This run uses the ASAP7 PDK with modified .lib files. The gates' delay, capacitance and power values were changed, so the results differ from those of the original ASAP7. The other PDK files (.lef, .gds, wire RC) are unchanged.

`config.mk`:
```
export PLATFORM = asap7
export DESIGN_NAME = mult_hilo_unit_flat
export DESIGN_NICKNAME = d
export VERILOG_FILES = /design/src/rtl/mult_pkg.sv /design/src/rtl/mult_hilo_unit_if.sv /design/src/rtl/MULTIPLIER.sv /design/src/rtl/mult_hilo_unit.sv /design/src/flat_wrapper.sv
export SDC_FILE = /design/constraint.sdc
export NUM_CORES = 2
export LEC_CHECK = 0
export ABC_AREA = 1
export BUFFER_PORTS_ARGS = -buffer_cell BUFx2_ASAP7_75t_R
export CAP_MARGIN = 20
export CELL_PAD_IN_SITES_DETAIL_PLACEMENT = 0
export CELL_PAD_IN_SITES_GLOBAL_PLACEMENT = 1
export CORE_MARGIN = 1
export CORE_UTILIZATION = 45
export CORNER = TC
export CTS_BUF_LIST = BUFx4_ASAP7_75t_R
export DETAILED_ROUTE_END_ITERATION = 7
export PLACE_DENSITY_LB_ADDON = 0.3
export SLEW_MARGIN = 30
export SYNTH_ARGS = -nofsm -noshare
export SYNTH_HDL_FRONTEND = slang
export SYNTH_SLANG_ARGS = --single-unit
export TC_NLDM_LIB_FILES = /design/modified/asap7sc7p5t_AO_RVT_TT_nldm_211120.lib /design/modified/asap7sc7p5t_INVBUF_RVT_TT_nldm_220122.lib /design/modified/asap7sc7p5t_OA_RVT_TT_nldm_211120.lib /design/modified/asap7sc7p5t_SIMPLE_RVT_TT_nldm_211120.lib /design/modified/asap7sc7p5t_SEQ_RVT_TT_nldm_220123.lib
```
`constraint.sdc`:
```
# times in ps, capacitances in fF
create_clock -name clk -period 1290 [get_ports clk]
set_input_delay 193.5 -clock clk [delete_from_list [all_inputs] [get_ports clk]]
set_output_delay 193.5 -clock clk [all_outputs]
set_load 0.5 [all_outputs]
```
`src/rtl/mult_pkg.sv`:
```
// mult_pkg: shared definitions for the HI/LO multiply unit.
//   - op_t    : operation encodings carried on op_i
//   - state_t : control FSM states
//   - DEFAULT_WIDTH : default operand width
package mult_pkg;

   localparam int unsigned DEFAULT_WIDTH = 32;

   typedef enum logic [1:0] {
      OP_MUL  = 2'b00,
      OP_MADD = 2'b01,
      OP_MSUB = 2'b10,
      OP_CLR  = 2'b11
   } op_t;

   typedef enum logic {
      ST_IDLE = 1'b0,
      ST_BUSY = 1'b1
   } state_t;

endpackage

```
`src/rtl/mult_hilo_unit_if.sv`:
```
// mult_hilo_unit_if: issue/readback bundle between the ALU and the HI/LO unit.
//   start_i, op_i, a_i, b_i : request from the issuer
//   busy_o, done_o          : status back to the issuer
//   hi_o, lo_o              : architectural HI/LO registers
// Modports: master = issuer (ALU), slave = mult_hilo_unit.
interface mult_hilo_unit_if
   import mult_pkg::*;
#(
   parameter int unsigned WIDTH = DEFAULT_WIDTH
);
   logic             start_i;
   op_t              op_i;
   logic [WIDTH-1:0] a_i;
   logic [WIDTH-1:0] b_i;
   logic             busy_o;
   logic             done_o;
   logic [WIDTH-1:0] hi_o;
   logic [WIDTH-1:0] lo_o;

   modport master (
      output start_i, op_i, a_i, b_i,
      input  busy_o, done_o, hi_o, lo_o
   );

   modport slave (
      input  start_i, op_i, a_i, b_i,
      output busy_o, done_o, hi_o, lo_o
   );
endinterface

```
`src/rtl/MULTIPLIER.sv`:
```
// MULTIPLIER: combinational signed WIDTH x WIDTH multiplier array.
//   A, B      : signed operands
//   LOW, HIGH : lower/upper halves of the signed 2*WIDTH-bit product
module MULTIPLIER #(
   parameter int unsigned WIDTH = 32
) (
   input  logic [WIDTH-1:0] A,
   input  logic [WIDTH-1:0] B,
   output logic [WIDTH-1:0] LOW,
   output logic [WIDTH-1:0] HIGH
);
   logic [2*WIDTH-1:0] a_ext;
   logic [2*WIDTH-1:0] b_ext;

   // Sign-extended operands multiplied modulo 2^(2*WIDTH) yield the exact signed product.
   assign a_ext        = {{WIDTH{A[WIDTH-1]}}, A};
   assign b_ext        = {{WIDTH{B[WIDTH-1]}}, B};
   assign {HIGH, LOW}  = a_ext * b_ext;
endmodule

```
`src/rtl/mult_hilo_unit.sv`:
```
// mult_hilo_unit: multi-cycle multiply / multiply-accumulate / multiply-subtract
// into architectural HI/LO registers.
//   clk  : rising-edge clock
//   rst  : asynchronous active-high reset
//   bus  : slave side of mult_hilo_unit_if (start_i/op_i/a_i/b_i in,
//          busy_o/done_o/hi_o/lo_o out)
// Operands are latched into opa/opb on start and held for the whole BUSY
// window, so the multiplier array is a MUL_CYCLES multicycle path into HI/LO.
module mult_hilo_unit
   import mult_pkg::*;
#(
   parameter int unsigned WIDTH      = DEFAULT_WIDTH,
   parameter int unsigned MUL_CYCLES = 2
) (
   input  logic            clk,
   input  logic            rst,
   mult_hilo_unit_if.slave bus
);
   if (MUL_CYCLES < 1 || MUL_CYCLES > 15) begin : g_bad_cycles
      $error("MUL_CYCLES must be in 1..15");
   end

   // Counter starts at MUL_CYCLES-1 so the commit lands on the MUL_CYCLES-th edge.
   localparam logic [3:0] CNT_INIT = 4'(MUL_CYCLES - 1);

   state_t             state;
   logic [3:0]         cnt;
   logic [WIDTH-1:0]   opa;
   logic [WIDTH-1:0]   opb;
   op_t                opr;
   logic [WIDTH-1:0]   hi;
   logic [WIDTH-1:0]   lo;
   logic               done;
   logic [WIDTH-1:0]   prod_lo;
   logic [WIDTH-1:0]   prod_hi;
   logic [2*WIDTH-1:0] prod;
   logic [2*WIDTH-1:0] hilo_nxt;

   MULTIPLIER #(.WIDTH(WIDTH)) u_mult (
      .A    (opa),
      .B    (opb),
      .LOW  (prod_lo),
      .HIGH (prod_hi)
   );

   assign prod = {prod_hi, prod_lo};

   always_comb begin
      hilo_nxt = prod;
      case (opr)
         OP_MADD: hilo_nxt = {hi, lo} + prod;
         OP_MSUB: hilo_nxt = {hi, lo} - prod;
         default: hilo_nxt = prod;
      endcase
   end

   always_ff @(posedge clk or posedge rst) begin
      if (rst) begin
         state <= ST_IDLE;
         cnt   <= '0;
         opa   <= '0;
         opb   <= '0;
         opr   <= OP_MUL;
         hi    <= '0;
         lo    <= '0;
         done  <= 1'b0;
      end else begin
         done <= 1'b0;
         case (state)
            ST_IDLE: begin
               if (bus.start_i) begin
                  if (bus.op_i == OP_CLR) begin
                     hi   <= '0;
                     lo   <= '0;
                     done <= 1'b1;
                  end else begin
                     opa   <= bus.a_i;
                     opb   <= bus.b_i;
                     opr   <= bus.op_i;
                     cnt   <= CNT_INIT;
                     state <= ST_BUSY;
                  end
               end
            end
            ST_BUSY: begin
               if (cnt != 4'd0) begin
                  cnt <= cnt - 4'd1;
               end else begin
                  {hi, lo} <= hilo_nxt;
                  done     <= 1'b1;
                  state    <= ST_IDLE;
               end
            end
            default: state <= ST_IDLE;
         endcase
      end
   end

   assign bus.busy_o = (state == ST_BUSY);
   assign bus.done_o = done;
   assign bus.hi_o   = hi;
   assign bus.lo_o   = lo;
endmodule

```
`src/flat_wrapper.sv`:
```
// flat-port wrapper written by rule: the top's interface ports become plain ports
module mult_hilo_unit_flat import mult_pkg::*;
#(
   parameter int unsigned WIDTH      = DEFAULT_WIDTH,
   parameter int unsigned MUL_CYCLES = 2
)
  (clk, rst, bus_start_i, bus_op_i, bus_a_i, bus_b_i, bus_busy_o, bus_done_o, bus_hi_o, bus_lo_o);
  mult_hilo_unit_if #(.WIDTH(WIDTH)) bus_i ();
  input  logic clk;
  input  logic rst;
  input wire logic [$bits(bus_i.start_i)-1:0] bus_start_i;
  input wire logic [$bits(bus_i.op_i)-1:0] bus_op_i;
  input wire logic [$bits(bus_i.a_i)-1:0] bus_a_i;
  input wire logic [$bits(bus_i.b_i)-1:0] bus_b_i;
  output wire logic [$bits(bus_i.busy_o)-1:0] bus_busy_o;
  output wire logic [$bits(bus_i.done_o)-1:0] bus_done_o;
  output wire logic [$bits(bus_i.hi_o)-1:0] bus_hi_o;
  output wire logic [$bits(bus_i.lo_o)-1:0] bus_lo_o;
  assign bus_i.start_i = bus_start_i;
  assign bus_i.op_i = bus_op_i;
  assign bus_i.a_i = bus_a_i;
  assign bus_i.b_i = bus_b_i;
  assign bus_busy_o = bus_i.busy_o;
  assign bus_done_o = bus_i.done_o;
  assign bus_hi_o = bus_i.hi_o;
  assign bus_lo_o = bus_i.lo_o;
  mult_hilo_unit #(.WIDTH(WIDTH), .MUL_CYCLES(MUL_CYCLES)) u_core (.clk(clk), .rst(rst), .bus(bus_i));
endmodule
```
`asap7_excerpts/config.mk`:
```
# From asap7/config.mk (excerpt)
# The design's config.mk overrides what is set with ?=.
export DONT_USE_CELLS          = *x1p*_ASAP7* *xp*_ASAP7*
export DONT_USE_CELLS          += SDF* ICG*
export IO_PLACER_H             ?= M4
export IO_PLACER_V             ?= M5
export MIN_ROUTING_LAYER       ?= M2
export MIN_CLK_ROUTING_LAYER   ?= M4
export MAX_ROUTING_LAYER       ?= M7
```
`asap7_excerpts/tech.lef`:
```
# From asap7/lef/asap7_tech_1x_201209.lef (excerpt)
LAYER M2
  TYPE ROUTING ;
  DIRECTION HORIZONTAL ;
  WIDTH 0.018 ;
  PITCH 0.045 0.036 ;
END M2
LAYER M3
  TYPE ROUTING ;
  DIRECTION VERTICAL ;
  PITCH 0.036 ;
  WIDTH 0.018 ;
END M3
LAYER M4
  TYPE ROUTING ;
  DIRECTION HORIZONTAL ;
  PITCH 0.048 ;
  WIDTH 0.024 ;
END M4
LAYER M5
  TYPE ROUTING ;
  DIRECTION VERTICAL ;
  PITCH 0.048 ;
  WIDTH 0.024 ;
END M5
LAYER M6
  TYPE ROUTING ;
  DIRECTION HORIZONTAL ;
  PITCH 0.064 ;
  WIDTH 0.032 ;
END M6
LAYER M7
  TYPE ROUTING ;
  DIRECTION VERTICAL ;
  PITCH 0.064 ;
  WIDTH 0.032 ;
  TYPE ROUTING ;
  DIRECTION VERTICAL ;
END M7
# From asap7/lef/asap7sc7p5t_28_R_1x_220121a.lef (excerpt)
SITE asap7sc7p5t
  CLASS CORE ;
  SIZE 0.054 BY 0.270 ;
END asap7sc7p5t
```
`asap7_excerpts/setRC.tcl`:
```
# From asap7/setRC.tcl (excerpt)
# kohm/um and fF/um, for estimates until the routed wires are extracted.
set_layer_rc -layer M2 -resistance 4.62311E-02 -capacitance 1.84542E-01
set_layer_rc -layer M3 -resistance 3.63251E-02 -capacitance 1.53955E-01
set_layer_rc -layer M4 -resistance 2.03083E-02 -capacitance 1.89434E-01
set_layer_rc -layer M5 -resistance 1.93005E-02 -capacitance 1.71593E-01
set_layer_rc -layer M6 -resistance 1.18619E-02 -capacitance 1.76146E-01
set_layer_rc -layer M7 -resistance 1.25311E-02 -capacitance 1.47030E-01
set_wire_rc -signal -resistance 3.23151E-02 -capacitance 1.73323E-01
set_wire_rc -clock -resistance 5.13971E-02 -capacitance 1.44549E-01
```
`asap7_excerpts/modified/cells.lib`:
```
/* modified .lib: these are not the original PDK's values */
/* Excerpt of the modified library that the flow read. It holds, for a selection of cell families,
   the type with the most instances after synthesis. Some cells of the worst setup path after
   synthesis are included. Some of that path's arcs have their delay table, with only the index
   points near the path's slews and loads. Where several tables fit an arc's edges, the slowest sets
   its delay; tables that set no delay on this path are left out. The other tables are samples, cut
   to their first index points. All files have the units and conditions of the first. Everything
   else is left out. */
/* /design/modified/asap7sc7p5t_AO_RVT_TT_nldm_211120.lib (modified) */
library (asap7sc7p5t_AO_RVT_TT_nldm_211120) {
  delay_model : table_lookup;
  capacitive_load_unit (1,ff);
  leakage_power_unit : "1pW";
  time_unit : "1ps";
  voltage_unit : "1V";
  input_threshold_pct_fall : 50;
  input_threshold_pct_rise : 50;
  nom_voltage : 0.7;
  output_threshold_pct_fall : 50;
  output_threshold_pct_rise : 50;
  slew_lower_threshold_pct_fall : 10;
  slew_lower_threshold_pct_rise : 10;
  slew_upper_threshold_pct_fall : 90;
  slew_upper_threshold_pct_rise : 90;
  lu_table_template (delay_template_7x7_x1) {
    variable_1 : input_net_transition;
    variable_2 : total_output_net_capacitance;
  }
  cell (AO21x1_ASAP7_75t_R) {
    area : 0.08748;
    leakage_power () {
      value : 64.3065;
    }
    pin (Y) {
      direction : output;
      function : "(A1 * A2) + (B)";
    }
    pin (A1) {
      direction : input;
      capacitance : 0.44482;
    }
    pin (A2) {
      direction : input;
      capacitance : 0.456016;
    }
    pin (B) {
      direction : input;
      capacitance : 0.45659;
    }
  }
  cell (AOI21x1_ASAP7_75t_R) {
    area : 0.11664;
    pin (Y) {
      direction : output;
      function : "(!A1 * !B) + (!A2 * !B)";
      timing () {
        related_pin : "A1";
        timing_sense : negative_unate;
        timing_type : combinational;
        cell_rise (delay_template_7x7_x1) {
          index_1 ("20, 40, 80");
          index_2 ("1.44, 2.88");
          values ( \
            "20.4475, 27.5992", \
            "25.0439, 33.5618", \
            "31.8122, 42.2878" \
          );
        }
      }
    }
    pin (A1) {
      direction : input;
      capacitance : 0.890016;
    }
    pin (A2) {
      direction : input;
      capacitance : 0.770631;
    }
    pin (B) {
      direction : input;
      capacitance : 0.907496;
    }
  }
}
/* /design/modified/asap7sc7p5t_INVBUF_RVT_TT_nldm_220122.lib (modified) */
library (asap7sc7p5t_INVBUF_RVT_TT_nldm_211120) {
  lu_table_template (delay_template_7x7_x1) {
    variable_1 : input_net_transition;
    variable_2 : total_output_net_capacitance;
  }
  power_lut_template (power_template_7x7_x1) {
    variable_1 : input_transition_time;
    variable_2 : total_output_net_capacitance;
  }
  cell (BUFx2_ASAP7_75t_R) {
    area : 0.0729;
    leakage_power () {
      value : 79.1271;
    }
    pin (Y) {
      direction : output;
      function : "A";
      timing () {
        related_pin : "A";
        timing_sense : positive_unate;
        timing_type : combinational;
        cell_rise (delay_template_7x7_x1) {
          index_1 ("20, 40, 80");
          index_2 ("5.76, 11.52");
          values ( \
            "23.9667, 32.7103", \
            "28.2134, 36.9944", \
            "33.9074, 42.7356" \
          );
        }
      }
    }
    pin (A) {
      direction : input;
      capacitance : 0.454137;
    }
  }
  cell (INVx1_ASAP7_75t_R) {
    area : 0.04374;
    leakage_power () {
      value : 23.0215;
    }
    pin (Y) {
      direction : output;
      function : "!A";
      timing () {
        related_pin : "A";
        timing_sense : negative_unate;
        timing_type : combinational;
        cell_rise (delay_template_7x7_x1) {
          index_1 ("5, 10, 20");
          index_2 ("0.72, 1.44");
          values ( \
            "5.52572, 7.873", \
            "6.95949, 9.29272", \
            "9.27456, 12.2149" \
          );
        }
      }
      internal_power () {
        related_pin : "A";
        rise_power (power_template_7x7_x1) {
          index_1 ("5, 10, 20");
          index_2 ("0.72, 1.44");
          values ( \
            "0.0814559, 0.0835872", \
            "0.0778788, 0.0798895", \
            "0.0766245, 0.0778955" \
          );
        }
      }
    }
    pin (A) {
      direction : input;
      capacitance : 0.502142;
    }
  }
}
/* /design/modified/asap7sc7p5t_OA_RVT_TT_nldm_211120.lib (modified) */
library (asap7sc7p5t_OA_RVT_TT_nldm_211120) {
  lu_table_template (delay_template_7x7_x1) {
    variable_1 : input_net_transition;
    variable_2 : total_output_net_capacitance;
  }
  cell (OA21x2_ASAP7_75t_R) {
    area : 0.10206;
    pin (Y) {
      direction : output;
      function : "(A1 * B) + (A2 * B)";
      timing () {
        related_pin : "B";
        timing_sense : positive_unate;
        timing_type : combinational;
        when : "(A1 * !A2)";
        cell_rise (delay_template_7x7_x1) {
          index_1 ("5, 10");
          index_2 ("1.44, 2.88, 5.76");
          values ( \
            "27.241, 31.8381, 39.8121", \
            "28.6795, 33.2745, 41.2657" \
          );
        }
      }
    }
    pin (A1) {
      direction : input;
      capacitance : 0.482575;
    }
    pin (A2) {
      direction : input;
      capacitance : 0.508855;
    }
    pin (B) {
      direction : input;
      capacitance : 0.498209;
    }
  }
  cell (OAI21x1_ASAP7_75t_R) {
    area : 0.11664;
    leakage_power () {
      value : 56.034;
    }
    pin (Y) {
      direction : output;
      function : "(!A1 * !A2) + (!B)";
    }
    pin (A1) {
      direction : input;
      capacitance : 0.967788;
    }
    pin (A2) {
      direction : input;
      capacitance : 0.828672;
    }
    pin (B) {
      direction : input;
      capacitance : 1.0881;
    }
  }
}
/* /design/modified/asap7sc7p5t_SIMPLE_RVT_TT_nldm_211120.lib (modified) */
library (asap7sc7p5t_SIMPLE_RVT_TT_nldm_211120) {
  lu_table_template (delay_template_7x7_x1) {
    variable_1 : input_net_transition;
    variable_2 : total_output_net_capacitance;
  }
  power_lut_template (power_template_7x7_x1) {
    variable_1 : input_transition_time;
    variable_2 : total_output_net_capacitance;
  }
  cell (AND2x2_ASAP7_75t_R) {
    area : 0.08748;
    leakage_power () {
      value : 112.34;
    }
    pin (Y) {
      direction : output;
      function : "(A * B)";
      timing () {
        related_pin : "B";
        timing_sense : positive_unate;
        timing_type : combinational;
        cell_fall (delay_template_7x7_x1) {
          index_1 ("10, 20");
          index_2 ("1.44, 2.88");
          values ( \
            "26.7003, 30.7143", \
            "31.4405, 35.4284" \
          );
        }
      }
    }
    pin (A) {
      direction : input;
      capacitance : 0.357661;
    }
    pin (B) {
      direction : input;
      capacitance : 0.389478;
    }
  }
  cell (FAx1_ASAP7_75t_R) {
    area : 0.20412;
    leakage_power () {
      value : 84.8756;
    }
    pin (CON) {
      direction : output;
      function : "(!A * !B) + (!A * !CI) + (!B * !CI)";
      internal_power () {
        related_pin : "CI";
        when : "(!A * B)";
        rise_power (power_template_7x7_x1) {
          index_1 ("5, 10");
          index_2 ("0.72, 1.44");
          values ( \
            "0.164314, 0.164952", \
            "0.163152, 0.163713" \
          );
        }
      }
    }
    pin (SN) {
      direction : output;
      function : "(A * B * !CI) + (A * !B * CI) + (!A * B * CI) + (!A * !B * !CI)";
      timing () {
        related_pin : "A";
        timing_sense : non_unate;
        timing_type : combinational;
        cell_fall (delay_template_7x7_x1) {
          index_1 ("10, 20");
          index_2 ("1.44, 2.88, 5.76, 11.52");
          values ( \
            "45.0274, 67.9958, 113.743, 204.804", \
            "47.4661, 70.4705, 116.242, 207.756" \
          );
        }
      }
    }
    pin (A) {
      direction : input;
      capacitance : 1.38849;
    }
    pin (B) {
      direction : input;
      capacitance : 1.5175;
    }
    pin (CI) {
      direction : input;
      capacitance : 1.13579;
    }
  }
  cell (NAND2x1_ASAP7_75t_R) {
    area : 0.08748;
    leakage_power () {
      value : 34.6695;
    }
    pin (Y) {
      direction : output;
      function : "(!A) + (!B)";
      timing () {
        related_pin : "B";
        timing_sense : negative_unate;
        timing_type : combinational;
        cell_rise (delay_template_7x7_x1) {
          index_1 ("10, 20, 40");
          index_2 ("0.72, 1.44, 2.88, 5.76");
          values ( \
            "8.73932, 11.325, 16.3764, 26.3093", \
            "11.4452, 14.4307, 19.4803, 29.3693", \
            "15.2873, 19.3606, 25.7021, 35.9619" \
          );
        }
      }
    }
    pin (A) {
      direction : input;
      capacitance : 1.109;
    }
    pin (B) {
      direction : input;
      capacitance : 1.10917;
    }
  }
  cell (NOR2x1_ASAP7_75t_R) {
    area : 0.08748;
    leakage_power () {
      value : 29.5426;
    }
    pin (Y) {
      direction : output;
      function : "(!A * !B)";
      internal_power () {
        related_pin : "B";
        rise_power (power_template_7x7_x1) {
          index_1 ("5, 10, 20");
          index_2 ("0.72, 1.44");
          values ( \
            "0.150533, 0.153484", \
            "0.145761, 0.1503", \
            "0.142484, 0.144903" \
          );
        }
      }
    }
    pin (A) {
      direction : input;
      capacitance : 0.89121;
    }
    pin (B) {
      direction : input;
      capacitance : 0.90529;
    }
  }
  cell (NOR2x2_ASAP7_75t_R) {
    area : 0.1458;
    pin (Y) {
      direction : output;
      function : "(!A * !B)";
      timing () {
        related_pin : "A";
        timing_sense : negative_unate;
        timing_type : combinational;
        cell_fall (delay_template_7x7_x1) {
          index_1 ("20, 40, 80");
          index_2 ("2.88, 5.76");
          values ( \
            "18.5614, 24.0299", \
            "24.7586, 31.633", \
            "33.0673, 42.6415" \
          );
        }
      }
    }
    pin (A) {
      direction : input;
      capacitance : 1.7184;
    }
    pin (B) {
      direction : input;
      capacitance : 1.82524;
    }
  }
  cell (OR3x1_ASAP7_75t_R) {
    area : 0.08748;
    leakage_power () {
      value : 37.5389;
    }
    pin (Y) {
      direction : output;
      function : "(A) + (B) + (C)";
      timing () {
        related_pin : "B";
        timing_sense : positive_unate;
        timing_type : combinational;
        cell_fall (delay_template_7x7_x1) {
          index_1 ("5, 10, 20");
          index_2 ("1.44, 2.88");
          values ( \
            "30.0983, 35.8386", \
            "31.1915, 36.9512", \
            "33.5166, 39.273" \
          );
        }
      }
    }
    pin (A) {
      direction : input;
      capacitance : 0.556018;
    }
    pin (B) {
      direction : input;
      capacitance : 0.519878;
    }
    pin (C) {
      direction : input;
      capacitance : 0.520147;
    }
  }
  cell (TIEHIx1_ASAP7_75t_R) {
    area : 0.04374;
    leakage_power () {
      value : 0.57871;
    }
    pin (H) {
      direction : output;
      function : "1";
    }
  }
  cell (XOR2x2_ASAP7_75t_R) {
    area : 0.16038;
    leakage_power () {
      value : 162.721;
    }
    pin (Y) {
      direction : output;
      function : "(A * !B) + (!A * B)";
      timing () {
        related_pin : "B";
        timing_sense : positive_unate;
        timing_type : combinational;
        when : "!A";
        cell_fall (delay_template_7x7_x1) {
          index_1 ("20, 40");
          index_2 ("1.44, 2.88, 5.76");
          values ( \
            "29.6948, 33.2419, 39.0308", \
            "34.4964, 38.0551, 43.8556" \
          );
        }
      }
    }
    pin (A) {
      direction : input;
      capacitance : 1.04975;
    }
    pin (B) {
      direction : input;
      capacitance : 1.10812;
    }
  }
}
/* /design/modified/asap7sc7p5t_SEQ_RVT_TT_nldm_220123.lib (modified) */
library (asap7sc7p5t_SEQ_RVT_TT_nldm_220123) {
  lu_table_template (delay_template_7x7) {
    variable_1 : input_net_transition;
    variable_2 : total_output_net_capacitance;
  }
  cell (DFFASRHQNx1_ASAP7_75t_R) {
    area : 0.37908;
    leakage_power () {
      value : 150.049;
    }
    pin (QN) {
      direction : output;
      function : "IQN";
      timing () {
        related_pin : "CLK";
        timing_sense : non_unate;
        timing_type : rising_edge;
        cell_rise (delay_template_7x7) {
          index_1 ("5, 10");
          index_2 ("2.88, 5.76");
          values ( \
            "65.0016, 79.1087", \
            "66.7304, 80.8384" \
          );
        }
      }
    }
    pin (CLK) {
      direction : input;
      capacitance : 0.518447;
    }
    pin (D) {
      direction : input;
      capacitance : 0.62908;
    }
    pin (RESETN) {
      direction : input;
      capacitance : 0.828565;
    }
    pin (SETN) {
      direction : input;
      capacitance : 1.20898;
    }
    ff (IQN,IQNN) {
      clear : "!SETN";
      clocked_on : "CLK";
      next_state : "!D";
      preset : "!RESETN";
    }
  }
}
```
Results with the modified .lib:
* Use of the excerpt's cells after synthesis
** Instances and area
- INVx1 :: number 2485, area 108.694 µm²
- NOR2x1 :: number 1387, area 121.335 µm²
- FAx1 :: number 1040, area 212.285 µm²
- NAND2x1 :: number 719, area 62.898 µm²
- BUFx2 :: number 331, area 24.130 µm²
- AO21x1 :: number 278, area 24.319 µm²
- XOR2x2 :: number 265, area 42.501 µm²
- AND2x2 :: number 152, area 13.297 µm²
- AOI21x1 :: number 146, area 17.029 µm²
- OAI21x1 :: number 137, area 15.980 µm²
- DFFASRHQNx1 :: number 136, area 51.555 µm²
- OA21x2 :: number 37, area 3.776 µm²
- OR3x1 :: number 28, area 2.449 µm²
- NOR2x2 :: number 26, area 3.791 µm²
- TIEHIx1 :: number 1, area 0.044 µm²
- types not in the excerpt (29) :: number 476, area 70.188 µm²
- all cells :: number 7644, area 774.271 µm²

* Worst setup path after synthesis, arc by arc
Ideal clock, no wire load.
** Start of the path
- Kind :: register to register
- Clock arrival at the launching flip-flop :: 0.0 ps
** Arcs
- DFFASRHQNx1 :: arc CLK to QN, edges rise to rise, input transition 0.0 ps, output load 3.03 fF, cell delay 64.0 ps
- BUFx2 :: arc A to Y, edges rise to rise, input transition 40.5 ps, output load 6.68 fF, cell delay 29.7 ps
- BUFx2 :: arc A to Y, edges rise to rise, input transition 25.3 ps, output load 7.83 fF, cell delay 28.2 ps
- BUFx2 :: arc A to Y, edges rise to rise, input transition 28.8 ps, output load 8.28 fF, cell delay 29.7 ps
- NOR2x1 :: arc A to Y, edges rise to fall, input transition 30.4 ps, output load 1.10 fF, cell delay 20.0 ps
- XOR2x2 :: arc B to Y, edges fall to fall, input transition 20.1 ps, output load 1.44 fF, cell delay 29.7 ps
- AND2x2 :: arc B to Y, edges fall to fall, input transition 12.0 ps, output load 0.50 fF, cell delay 25.0 ps
- INVx1 :: arc A to Y, edges fall to rise, input transition 10.4 ps, output load 0.50 fF, cell delay 6.3 ps
- OA21x2 :: arc B to Y, edges rise to rise, input transition 6.5 ps, output load 1.89 fF, cell delay 29.1 ps
- FAx1 :: arc A to SN, edges rise to fall, input transition 17.8 ps, output load 4.02 fF, cell delay 88.1 ps
- AND2x2 :: arc A to Y, edges fall to fall, input transition 70.4 ps, output load 1.11 fF, cell delay 50.1 ps
- NAND2x1 :: arc B to Y, edges fall to rise, input transition 14.5 ps, output load 1.61 fF, cell delay 13.3 ps
- (+24 left out)
- AOI21x1 :: arc A1 to Y, edges fall to rise, input transition 22.2 ps, output load 2.38 fF, cell delay 25.7 ps
- INVx1 :: arc A to Y, edges rise to fall, input transition 36.1 ps, output load 1.11 fF, cell delay 12.0 ps
- NAND2x1 :: arc B to Y, edges fall to rise, input transition 13.0 ps, output load 3.62 fF, cell delay 19.9 ps
- NOR2x2 :: arc A to Y, edges rise to fall, input transition 33.8 ps, output load 4.12 fF, cell delay 25.6 ps
- NAND2x1 :: arc A to Y, edges fall to rise, input transition 27.6 ps, output load 2.62 fF, cell delay 22.7 ps
- NOR2x1 :: arc B to Y, edges rise to fall, input transition 28.1 ps, output load 2.18 fF, cell delay 22.2 ps
- NAND2x1 :: arc B to Y, edges fall to rise, input transition 27.1 ps, output load 0.86 fF, cell delay 13.4 ps
- NOR2x1 :: arc A to Y, edges rise to fall, input transition 16.0 ps, output load 1.47 fF, cell delay 17.1 ps
- OR3x1 :: arc B to Y, edges fall to fall, input transition 19.9 ps, output load 1.45 fF, cell delay 33.5 ps
- NAND3x1 :: arc A to Y, edges fall to rise, input transition 16.4 ps, output load 1.11 fF, cell delay 13.1 ps
- NAND2x1 :: arc B to Y, edges rise to fall, input transition 21.1 ps, output load 1.11 fF, cell delay 10.3 ps
- NAND2x1 :: arc B to Y, edges fall to rise, input transition 11.8 ps, output load 0.63 fF, cell delay 8.9 ps
** At the end point
- Data arrival time :: 1288.9 ps
- Data required time :: 1269.2 ps
- Setup slack :: -19.7 ps

Results with the modified .lib:
==> metrics <==
Synth cell types 44; PortBufs roughly 130; Achievable Freq around 0.8 GHz; die span in x ~43 um; first-pass GRT wire length ~30000 um; post-synthesis adder-cell area fraction 0.279; cells after synthesis ~7.6k; setup TNS 0 ps; max-slew violations 0; RD Place Congestion 0.611; M4 usage 0.0281; Period Utilization, post-route 0.971; TritonCTS clock tree done; antenna viol nets, final 0; core area ~1700 um^2; Compound-Gate Fraction of Synth Area 0.0912; post-synthesis sequential area ratio 0.0666; pre-CTS WS -48.0 ps; WL/cell 2.31 um; routed vias ~56k; CTS Hold Bufs 0; die height ~43 um; Setup crit start kind flip-flop; max cap viols 0; filler instances ~9.7k; GR M2 Demand/Resource 0.306; Layout Area Growth over Synthesis 6.69%; post-synthesis cell area between 700 and 800 um^2; min Tclk post-route 1253 ps; syn_area_per_cell 0.101 um^2; worst slew pin tran 182 ps; Crit path top cell by count NAND2x1; CP max stage cell DFFASRHQNx1; Initial DRC Count roughly 1.1k; first-pass iteration count of the detailed router 7; synthesized flop and latch total 136; Num Clock Sinks 136; routed wire length ~19000 um; GR peak layer M2; Final Setup Violations 0; vias per inst roughly 6.7; die area 1890 um^2; status completed; XOR/XNOR share of the synthesized area 0.0632; starting density of the core 0.453; CTS Root Cell BUFx4; CTS max path bufs 2; Worst Clk Skew between 7 and 8 ps; PnR worst setup slack between 30 and 40 ps; Final #Nets 9085; top_reg_cell synth DFFASRHQNx1; DRC 0; # diodes 0; share of cells above drive strength 1 0.158; worst skew pair latency just over 70 ps; Worst-path clk slew 27 ps; total CTS buffers 17; H-tree Lvls 4; share of synthesized cell area in and, or, nand and nor gates 0.326; largest family of logic cells by synthesized area simple AND/OR/NAND/NOR gates; CP Capture Type flip-flop; GR Util M3 0.260; Hold Fails Final Rpt 0; commonest non-fill, non-tap cell in the layout INVx1; largest net degree at the start of global routing between 80 and 90; Synth async-reset ratio 1.00; Synth warnings 1; max incr delay on CP 65 ps; Worst Path Max Fanout 13; Overall Global Routing Usage 0.125; Setup CP Type flip-flop to flip-flop; RSZ-0062 raised after global routing true; commonest cells after routing, fill and taps aside INVx1 (2454), NOR2x1 (1342), FAx1 (1040); # IOs 135; HP Class flip-flop to flip-flop; vias in the first global route around 52k; Critical Path AT about 1300 ps; CP required around 1300 ps; DP HPWL around 17000 um; slew margin rel. 0.431; GR Overflow Total 0; row count around 150
==> metrics by stage <==
step | hold WS, ps | util | cells | area (um^2)
detailed placement | 59.0 | 0.467 | 8168 | 799
global route | 59.0 | 0.483 | 8372 | 826
global placement | 56.9 | 0.467 | 8168 | 799
finish | 57.8 | 0.483 | 8372 | 826
CTS | 58.1 | 0.471 | 8215 | 807
floorplan | 55.5 | - | 7779 | 780
==> sequential cells by signal, indices dropped and copies added, names as in the netlist <==
signal and flops:
u_core.opb 32, u_core.opa 32, u_core.opr 2, u_core.bus.lo_o 32, u_core.bus.done_o 1, u_core.bus.busy_o 1
u_core.cnt 4, u_core.bus.hi_o 32
==> cell usage after synthesis, drive strengths merged, types with 6 or more instances <==
library cell | n | area share
AOI221 | 6 | 0.0016
NOR2 | 1413 | 0.16
OAI22 | 7 | 0.0013
OR3 | 28 | 0.0032
MAJ | 29 | 0.0049
AND3 | 17 | 0.0019
XOR2 | 266 | 0.055
DFFASRHQN | 136 | 0.067
NAND2 | 744 | 0.086
OR2 | 15 | 0.0017
NOR3 | 8 | 0.0018
INV | 2498 | 0.14
AOI21 | 146 | 0.022
AND2 | 152 | 0.017
BUF | 339 | 0.032
AO22 | 7 | 0.0012
NAND3 | 243 | 0.052
AO21 | 278 | 0.031
XNOR2 | 39 | 0.0081
OA21 | 37 | 0.0049
AO32 | 46 | 0.0069
OAI21 | 137 | 0.021
FA | 1040 | 0.27
==> logic make-up (layout without fill, tap and decap cells) <==
| family | Yosys count | count (layout) |
|---|---|---|
| DFF | 136 | 136 |
| AOI/OAI and AO/OA | 671 | 671 |
| buffers and inverters | 2837 | 3047 |
| and+or+nand+nor | 2625 | 2625 |
| other | 1 | 136 |
| adders and majority gates | 1069 | 1069 |
| xor gates and xnor gates | 305 | 305 |
==> layer usage <==
layer / vias to the layer above / wire, um / share of wire
M7: - / 0 / 0
M6: 0 / 0 / 0
M5: 0 / 229 / 0.012
M4: 202 / 2150 / 0.11
M3: 3298 / 9870 / 0.51
M2: 33100 / 7120 / 0.37
M1: 19700 / - / -
==> area by class of cell <==
cell class,count,area [um^2],area share
sequential,136,51.6,0.0624
multi-input combinational,4670,592,0.717
timing repair buffer,517,48.9,0.0592
tap,383,11.2,0.0135
clock inverter,15,4.49,0.00544
inverter,2498,110,0.133
clock buffer,17,1.74,0.00210
tie,136,5.95,0.00720
==> worst max-delay path, delay by kind of cell, from the launching register on <==
family          cells  cell delay (ps)
flops               1               65
simple gates       19              379
fa+ha+maj           5              203
compound gates      6              180
buf+inv            12              193
xor+xnor            5              192
==> final timing paths <==
check / startpoint / to / slack [ps] / depth (start not counted)
worst max-delay path: u_core.opa[1]$_DFFE_PP0P_ / u_core.bus.hi_o[27]$_DFFE_PP0P_ / 37 / 47
min in group asynchronous: rst / u_core.bus.lo_o[10]$_DFFE_PP0P_ / 115 / 2
worst min register to register: u_core.bus.lo_o[3]$_DFFE_PP0P_ / u_core.bus.lo_o[3]$_DFFE_PP0P_ / 58 / 1
worst min-delay path: u_core.bus.lo_o[3]$_DFFE_PP0P_ / u_core.bus.lo_o[3]$_DFFE_PP0P_ / 58 / 1
max in group asynchronous: rst / u_core.opa[1]$_DFFE_PP0P_ / 1038 / 4
worst max register to register: u_core.opa[1]$_DFFE_PP0P_ / u_core.bus.hi_o[27]$_DFFE_PP0P_ / 37 / 47
==> what timing repair did <==
action,4_1_cts,5_1_grt
gates resized for setup,3,99
setup endpoints to repair,21,28
pin swaps,11,155
setup buffers,15,154
Power is left out: the tool's default activity adds up to more than one toggle a clock period on the data nets, which glitch-free logic cannot reach.
